## config.mk

```make
export PLATFORM = ihp-sg13g2
export DESIGN_NAME = revelar_casilla
export DESIGN_NICKNAME = d
export VERILOG_FILES = /design/src/rtl/juego_pkg.sv /design/src/rtl/detector_flanco.sv /design/src/rtl/revelar_casilla.sv
export SDC_FILE = /design/constraint.sdc
export NUM_CORES = 1
export LEC_CHECK = 0
export ABC_CLOCK_PERIOD_IN_PS = 2600
export BUFFER_PORTS_ARGS = -buffer_cell sg13g2_buf_4
export CELL_PAD_IN_SITES_DETAIL_PLACEMENT = 0
export CELL_PAD_IN_SITES_GLOBAL_PLACEMENT = 2
export CORE_MARGIN = 20
export CORE_UTILIZATION = 37
export CTS_CLUSTER_SIZE = 8
export DETAILED_ROUTE_END_ITERATION = 8
export PLACE_DENSITY = 0.91
export SLEW_MARGIN = 40
export SYNTH_ARGS = -nofsm -noshare
export SYNTH_HDL_FRONTEND = slang
export SYNTH_SLANG_ARGS = --single-unit
```

## constraint.sdc

```tcl
create_clock -name clk -period 2.6 [get_ports clk]
set_input_delay 0.52 -clock clk [delete_from_list [all_inputs] [get_ports clk]]
set_output_delay 0.52 -clock clk [all_outputs]
set_load 0.01 [all_outputs]
```

## src/rtl/juego_pkg.sv

```systemverilog
// Shared minesweeper types and constants: board size, FSM states,
// board matrix type and the 8-neighbour offset table.
// Latency: n/a (package). Backpressure: n/a.
package juego_pkg;

    localparam int N = 8;
    localparam int W = $clog2(N);

    typedef enum logic [1:0] {
        IDLE,
        CHECK,
        SCAN,
        DONE
    } estado_t;

    // Row-major board: m[fila][col]
    typedef logic [N-1:0] matriz_t [N];

    // Neighbour offsets in scan order: NW, N, NE, W, E, SW, S, SE
    localparam logic signed [1:0] OFF_F [8] = '{-2'sd1, -2'sd1, -2'sd1, 2'sd0, 2'sd0, 2'sd1, 2'sd1, 2'sd1};
    localparam logic signed [1:0] OFF_C [8] = '{-2'sd1, 2'sd0, 2'sd1, -2'sd1, 2'sd1, -2'sd1, 2'sd0, 2'sd1};

    // Neighbour coordinate in W+1-bit signed arithmetic. A set sign bit
    // means off-board: -1 is negative, and N (=8) overflows to -8.
    function automatic logic signed [W:0] vecino(input logic [W-1:0] base,
                                                 input logic signed [1:0] off);
        logic signed [W:0] b;
        logic signed [W:0] o;
        b = $signed({1'b0, base});
        o = off;
        return b + o;
    endfunction

endpackage

```

## src/rtl/detector_flanco.sv

```systemverilog
// Registered 0->1 edge detector for an active-low button (fires on release).
// Latency: combinational pulse in the cycle the input is first seen high after a low.
// Backpressure: none; history tracks the input every cycle.
// Ports: clk, rst (sync, active-high), d (raw level), flanco (one-cycle rising-edge pulse).
module detector_flanco (
    input  logic clk,
    input  logic rst,
    input  logic d,
    output logic flanco
);

    logic d_q;

    // History resets to 1 so a button held high through reset is not an edge
    always_ff @(posedge clk) begin
        if (rst) d_q <= 1'b1;
        else     d_q <= d;
    end

    assign flanco = !rst && !d_q && d;

endmodule

```

## src/rtl/revelar_casilla.sv

```systemverilog
// Reveals one board cell: bomb check, then 8-neighbour bomb count, then mask update.
// Latency: listo at T+10 (safe cell) or T+2 (bomb / already revealed) after the release edge.
// Backpressure: presses while ocupado, or after a bomb, are dropped (never queued).
// Ports: clk, rst; fila/col target; button_revelar (active low); matriz_bombas in;
//        matriz_revelada, conteo, bomba_encontrada, ya_revelada, revelados, ocupado, listo out.
module revelar_casilla
    import juego_pkg::*;
(
    input  logic         clk,
    input  logic         rst,
    input  logic [W-1:0] fila,
    input  logic [W-1:0] col,
    input  logic         button_revelar,
    input  matriz_t      matriz_bombas,
    output matriz_t      matriz_revelada,
    output logic [3:0]   conteo,
    output logic         bomba_encontrada,
    output logic         ya_revelada,
    output logic [6:0]   revelados,
    output logic         ocupado,
    output logic         listo
);

    estado_t           state;
    estado_t           state_d;
    logic [W-1:0]      f_r;
    logic [W-1:0]      c_r;
    logic [3:0]        acc;
    logic [2:0]        idx;
    logic              seguro;     // remembers that DONE must commit a safe reveal
    logic              evento;
    logic signed [W:0] nf;
    logic signed [W:0] nc;
    logic              bomba_vecino;
    logic              celda_bomba;
    logic              celda_revelada;

    detector_flanco u_flanco (
        .clk    (clk),
        .rst    (rst),
        .d      (button_revelar),
        .flanco (evento)
    );

    assign nf             = vecino(f_r, OFF_F[idx]);
    assign nc             = vecino(c_r, OFF_C[idx]);
    assign bomba_vecino   = !nf[W] && !nc[W] && matriz_bombas[nf[W-1:0]][nc[W-1:0]];
    assign celda_bomba    = matriz_bombas[f_r][c_r];
    assign celda_revelada = matriz_revelada[f_r][c_r];

    assign ocupado = (state != IDLE);
    assign listo   = (state == DONE);

    always_comb begin
        state_d = state;
        case (state)
            IDLE:    if (evento && !bomba_encontrada) state_d = CHECK;
            CHECK:   state_d = (celda_revelada || celda_bomba) ? DONE : SCAN;
            SCAN:    if (idx == 3'd7) state_d = DONE;
            DONE:    state_d = IDLE;
            default: state_d = IDLE;
        endcase
    end

    always_ff @(posedge clk) begin
        if (rst) begin
            state            <= IDLE;
            f_r              <= '0;
            c_r              <= '0;
            acc              <= '0;
            idx              <= '0;
            seguro           <= 1'b0;
            matriz_revelada  <= '{default: '0};
            conteo           <= '0;
            bomba_encontrada <= 1'b0;
            ya_revelada      <= 1'b0;
            revelados        <= '0;
        end else begin
            state <= state_d;
            case (state)
                IDLE: begin
                    if (evento && !bomba_encontrada) begin
                        f_r         <= fila;
                        c_r         <= col;
                        ya_revelada <= 1'b0;
                    end
                end
                CHECK: begin
                    seguro <= 1'b0;
                    if (celda_revelada) begin
                        ya_revelada <= 1'b1;
                    end else if (celda_bomba) begin
                        bomba_encontrada     <= 1'b1;
                        conteo               <= '0;
                        matriz_revelada[f_r][c_r] <= 1'b1;
                    end else begin
                        acc    <= '0;
                        idx    <= '0;
                        seguro <= 1'b1;
                    end
                end
                SCAN: begin
                    acc <= acc + {3'b000, bomba_vecino};
                    idx <= idx + 3'd1;
                end
                DONE: begin
                    if (seguro) begin
                        conteo                    <= acc;
                        matriz_revelada[f_r][c_r] <= 1'b1;
                        if (revelados != 7'd64) revelados <= revelados + 7'd1;
                    end
                end
                default: ;
            endcase
        end
    end

endmodule
```

Yosys cells after proc, flatten, opt, wreduce, memory -nomap -nowiden
Memory sizes are Yosys's and may differ from the RTL's.
Cells that the tools add are included.
{ "classes": {"addsub": 5, "n_lt_le_gt_ge": 7, "n_eq_ne": 12, "mux": 46, "bitwise_logic": 5, "reduce_logical": 25} }
{ "op_table": {"columns": ["op", "count"], "rows": [
  ["$mux 64", 3],
  ["$pmux 64 s2", 1],
  ["$bmux 8 s3", 3],
  ["$or 64x64->64", 1],
  ["$mux 8", 7],
  ["$demux 8 s3", 1],
  ["$mux 4", 5],
  ["$pmux 4 s2", 2],
  ["$ge 4x4->1 const B", 3],
  ["$mux 2", 6],
  ["$ne 2x2->1 const B", 6],
  ["$not 3->4", 3],
  ["$reduce_and 3->1", 4],
  ["$bmux 1 s3", 3],
  ["$mux 1", 9],
  ["$add 4x2->4", 2],
  ["$lt 3x4->1 const B", 2],
  ["$pmux 2 s4", 1],
  ["$reduce_bool 2->1", 4],
  ["$add 7x1->7 const B", 1],
  ["$logic_and 1x1->1", 7],
  ["$ne 7x7->1 const B", 1],
  ["$mux 3", 2],
  ["$pmux 3 s2", 1],
  ["16 further kinds", 22]
]} }
{ "totals": {"register_bits": 94, "romBits": 32, "in_bits": 73, "output_inout_bits": 79, "elab_cells": 121, "memories": 2} }
{ "memory_table": {"columns": ["name", "words", "word_bits", "rd", "rd_clocked_by_memory_dff", "write_ports", "line_no", "source"], "rows": [
  ["(no name shown)", 8, 2, 1, 0, 0, "revelar_casilla.sv:46", "assign nc = vecino(c_r, OFF_C[idx]);"],
  ["(no name shown)", 8, 2, 1, 0, 0, "revelar_casilla.sv:45", "assign nf = vecino(f_r, OFF_F[idx]);"]
]} }

Longest topological paths before layout
{ "depth": {"depth_word": 14, "ltp_mapped": 14} }

By module
Synthesis repeated with hierarchy kept, for this count alone.
{ "hier_totals": {"hier_cells": 795, "area_unflattened_um2": 12247.6} }
{ "modules_own_cells": {"columns": ["mod", "instances", "cells_per_inst", "area_per_inst_um2", "seq_area_each_um2"], "rows": [
  ["revelar_casilla", 1, 790, 12160.5, 4556.0],
  ["detector_flanco", 1, 5, 87.1, 49.0]
]} }

Worst setup path before layout
No wires, ideal clock.
{ "synth_timing": {"kind": "input to register", "startpoint": "input port matriz_bombas[33] in the netlist's numbering", "endpoint": "register matriz_revelada[15] in the netlist's numbering", "t_arrival_ns": 1.715, "required_ns": 2.475, "slack_ns": 0.760, "path_stages": 11, "path_buffers": 2, "cell_sequence": "mux4_1 > mux2_1 > mux2_1 > a22oi_1 > and4_1 > nor4_2 > mux2_2 > buf_8 > nand3_1 > buf_1 > o21ai_1"} }
{ "synth_between": {"elab_chain_len": 7} }
{ "synth_rtl": {"columns": ["element", "line_no", "source"], "rows": [
  ["start: declaration", "revelar_casilla.sv:14", "input matriz_t matriz_bombas,"],
  ["$bmux 8 s3", "revelar_casilla.sv:48", "assign celda_bomba = matriz_bombas[f_r][c_r];"],
  ["$mux 8 (not written as such) (2 in a row)", "revelar_casilla.sv:48", null],
  ["$bmux 1 s3", "revelar_casilla.sv:48", null],
  ["$mux 1 (not written as such)", "revelar_casilla.sv:48", null],
  ["$ne 2x2->1 (no source line)", null, null],
  ["$reduce_and 4->1 (no source line)", null, null],
  ["end signal: assignment", "revelar_casilla.sv:73", "matriz_revelada <= '{default: '0};"],
  ["end signal: indexed assignment", "revelar_casilla.sv:95", "matriz_revelada[f_r][c_r] <= 1'b1;"],
  ["end signal: indexed assignment", "revelar_casilla.sv:109", "matriz_revelada[f_r][c_r] <= 1'b1;"],
  ["end: declaration", "revelar_casilla.sv:15", "output matriz_t matriz_revelada,"]
]} }
Every way passes these cells. The select of a mux whose other input is x is not followed.
A chain may end at the register's enable or synchronous reset.

Final worst setup path
{ "layout_timing": {"startpoint": "register f_r[0]", "endpoint": "register matriz_revelada[21] in the netlist's numbering"} }
{ "layout_between": {"elab_chain_len": 9, "elab_cells_between_ends": 24} }
{ "layout_rtl": {"columns": ["element", "line_no", "source"], "rows": [
  ["start: declaration", "revelar_casilla.sv:26", "logic [W-1:0] f_r;"],
  ["start signal: assignment", "revelar_casilla.sv:83", "f_r <= fila;"],
  ["$not 3->4 (not written as such) *", null, null],
  ["$ge 4x4->1 (not written as such) / $lt 4x1->1 (equally long branches)", "revelar_casilla.sv:95, revelar_casilla.sv:109", null],
  ["$logic_and 1x1->1 (not written as such)", "revelar_casilla.sv:95, revelar_casilla.sv:109", null],
  ["$mux 8 (not written as such)", "revelar_casilla.sv:95, revelar_casilla.sv:109", null],
  ["$demux 8 s3", "revelar_casilla.sv:95, revelar_casilla.sv:109", null],
  ["$or 64x64->64 (no source line)", null, null],
  ["$mux 64", "revelar_casilla.sv:92", "end else if (celda_bomba) begin"],
  ["$mux 64", "revelar_casilla.sv:90", "if (celda_revelada) begin"],
  ["$pmux 64 s2", "revelar_casilla.sv:80", "case (state)"]
]} }
Mark *: on every way between the ends. The rest lies on a longest branch, timed or not. The select of a mux whose other input is x is not followed.

==> results.cfg <==
[run_status]
outcome = finished with violations
violations = max-fanout violations

[floorplan]
io_pins = 152
start_util_pct = 38.23
chipHeight_um = 223.0
nWellTaps = 0
rows = 47
fp.dieW_um = 223.0
dieArea_mm2 = 0.04972
coreArea_mm2 = 0.03241

[detailed_routing]
dr_wl_metal3_um = 16730
vias = 6613
drc_errors = 0
drt-initial-drc-count = 398
ant_nets = 0
first_pass_iters = 5
metal4_wirelength_um = 835
via_per_inst = 6.169
routedWlPerCell_um = 32.27
routed_wl_um = 34600
wl_metal2_um = 17020

[critical_path]
end_kind = flip-flop
cpPeakStageDelay_ns = 0.32
critPathBufInv = 3
path_max_fanout = 8
cp.arrival_ns = 2.56
cp.required_ns = 2.76
slowest_stage = nand3_1
crit_chain = buf_2, buf_2, nor2b_2, a221oi_1, a21oi_1, nor3_1, nor4_2, nor4_2, mux2_2, buf_1, nand3_1, o21ai_1
startpoint_type = flip-flop
criticalPathCategory = flip-flop to flip-flop
path_delay_family = simple AND/OR/NAND/NOR gates

[sta]
finClkSkew_ns = 0.02016
period_needed_ns = 2.393
worst_pin_slew_ns = 0.5536
drv_fanout = 1
fin_hold_ws_ns = 0.2985
drv_slew = 0
slew_headroom_pct = 77.92
setup_violations = 0
period_share_pct = 92.05
fmax_mhz = 417.8
fin_setup_tns_ns = 0
grt_setup_unrepaired = no
hold_viol = 0

[synthesis]
syn_area_per_cell_um2 = 15.62
ys_seq_elements = 94
yosysSeqAreaShare_pct = 37.17
yosysWarnings = 1
synthCells = 793
synth_ff_type = dfrbpq_1
ys_types = 41
netlist_area_mm2 = 0.01239

[clocking]
cts_buffers = 17
htreeDepth = 4
clkTransAtPathRegs_ns = 0.03
cts_hold_buffers = 0
clock_sinks = 94
clk_path_buf_depth = 2
cts-root-buf = buf_8
cts_setup_buffers = 0
cts_tree = built
clk_latency_ns = 0.31

[power_and_ir_drop]
vdd_drop_max_mv = 3.975
powerDensity_mw_per_mm2 = 240.6
leakagePower_nw = 1134
fin_total_pwr_mw = 3.792

[placement]
placed_cells = 1053
gp_congestion = 0.5228
dp_hpwl_um = 28600
port_buffers = 151

[global_route]
grt_pass1_vias = 6852
grtUsageTotal_pct = 9.253
grt_overflow = 0
grt_max_degree = 17
antenna_found_initial = 0
grt_pass1_wl_um = 51010

[cells_and_area]
drive_gt1_share_pct = 18.47
diodes = 0
fin_cells = 1072
final_nets = 1145
syn2layout_area_growth_pct = 27.18
fillers = 1932

[flow_run]
maxCapViolations = 0

[worst_hold_path]
worst_hold_path_type = flip-flop to flip-flop
## area by class of cell
type	instances	area, µm²	area share [%]
clock buffers	17	749.3	4.756
clock inverters	2	10.89	0.06909
inverters	52	295.7	1.877
multi-input cells	578	6595	41.86
flip-flops and latches	94	4607	29.24
tie cells	94	682.2	4.330
repair buffers	235	2816	17.87
## routing by layer
| metal | vias to the layer above | track usage, % | part of all wire (%) |
|---|---|---|---|
| Metal5 | - | 0 | 0.035 |
| Metal4 | 4 | 0.1873 | 2.4 |
| Metal3 | 150 | 15.59 | 48 |
| Metal2 | 3091 | 21.87 | 49 |
| Metal1 | 3368 | - | - |
## flip-flops by register name, indices dropped and copies added, names as in the netlist, 2 cells and up
register	flops
acc	4
conteo	4
revelados	7
state	2
f_r	3
idx	3
matriz_revelada	64
c_r	3
## cell families after synthesis
family | synth area share, %
XOR/XNOR | 1.523
other | 0.05859
multiplexers | 13.31
AO/OA/AOI/OAI | 15.55
AND/OR/NAND/NOR | 22.85
buffers and inverters | 9.535
flip-flops | 37.17
## cells in the final DEF, fill, tap and decap left out, types with 28 or more instances in the layout
master    instances
mux2_1           31
nand2_1         123
a22oi_1          30
dfrbpq_1         93
inv_1            51
nand3_1          30
buf_1            76
tiehi            94
nor2_1           30
a21oi_1          36
buf_4           151
mux4_1           28
o21ai_1          90
## where the power goes
| part | switching [mW] | total [mW] | internal, mW |
|---|---|---|---|
| Combinational | 0.235 | 0.434 | 0.199 |
| Sequential | 0.0127 | 1.99 | 1.98 |
| Clock | 0.441 | 1.37 | 0.924 |
## worst register-to-register path, delay by kind of cell (launching register included)
kind	cells	stage delay, ns
AOI/OAI and AO/OA	3	0.40
and+or+nand+nor	5	0.88
buffers and inverters	3	0.50
muxes	1	0.20
DFF	1	0.27
## Yosys cell counts (9+ instances only)
master / count / share of area (%)
o21ai_1: 90 / 6.6
nor2_1: 30 / 1.8
and2_1: 20 / 1.5
dfrbpq_1: 94 / 37
buf_8: 10 / 1.9
nand2_1: 123 / 7.2
buf_2: 19 / 1.4
a21o_1: 12 / 1.2
xnor2_1: 9 / 1.1
mux2_1: 31 / 4.5
nand2b_1: 27 / 2.0
nand3_1: 30 / 2.2
and4_1: 10 / 1.2
inv_1: 49 / 2.2
a221oi_1: 18 / 2.1
mux4_1: 28 / 8.6
nor2b_1: 11 / 0.81
a22oi_1: 30 / 2.6
nand4_1: 13 / 1.1
and3_1: 9 / 0.92
a21oi_1: 36 / 2.6
buf_1: 25 / 1.5
buf_4: 11 / 1.3
nor3_1: 10 / 0.73
## worst paths after layout
check / start / end / slack [ns] / depth (start not counted)
setup / recovery: f_r[0]$_SDFFE_PP0P_ / matriz_revelada[21]$_SDFFE_PP0P_ / 0.21 / 12
hold reg to reg: bomba_encontrada$_SDFFE_PP0P_ / bomba_encontrada$_SDFFE_PP0P_ / 0.30 / 2
hold / removal: bomba_encontrada$_SDFFE_PP0P_ / bomba_encontrada$_SDFFE_PP0P_ / 0.30 / 2
setup reg to reg: f_r[0]$_SDFFE_PP0P_ / matriz_revelada[21]$_SDFFE_PP0P_ / 0.21 / 12
## per-stage QoR
stage | area (µm²) | utilization, % | setup WS (ns)
2_1_floorplan | 13060 | - | 0.7603
3_5_place_dp | 14990 | 46.27 | 0.1575
6_report | 15760 | 48.62 | 0.2067
3_3_place_gp | 14990 | 46.27 | 0.2160
5_1_grt | 15760 | 48.62 | 0.004781
4_1_cts | 15750 | 48.61 | 0.1300
## repair_timing
item | 4_1_cts | 5_1_grt
setup endpoints to repair | 0 | 8
endpoints found under the hold margin | 0 | 0
resized for setup | 0 | 2
No activity file was read; power rests on OpenSTA's default activity.
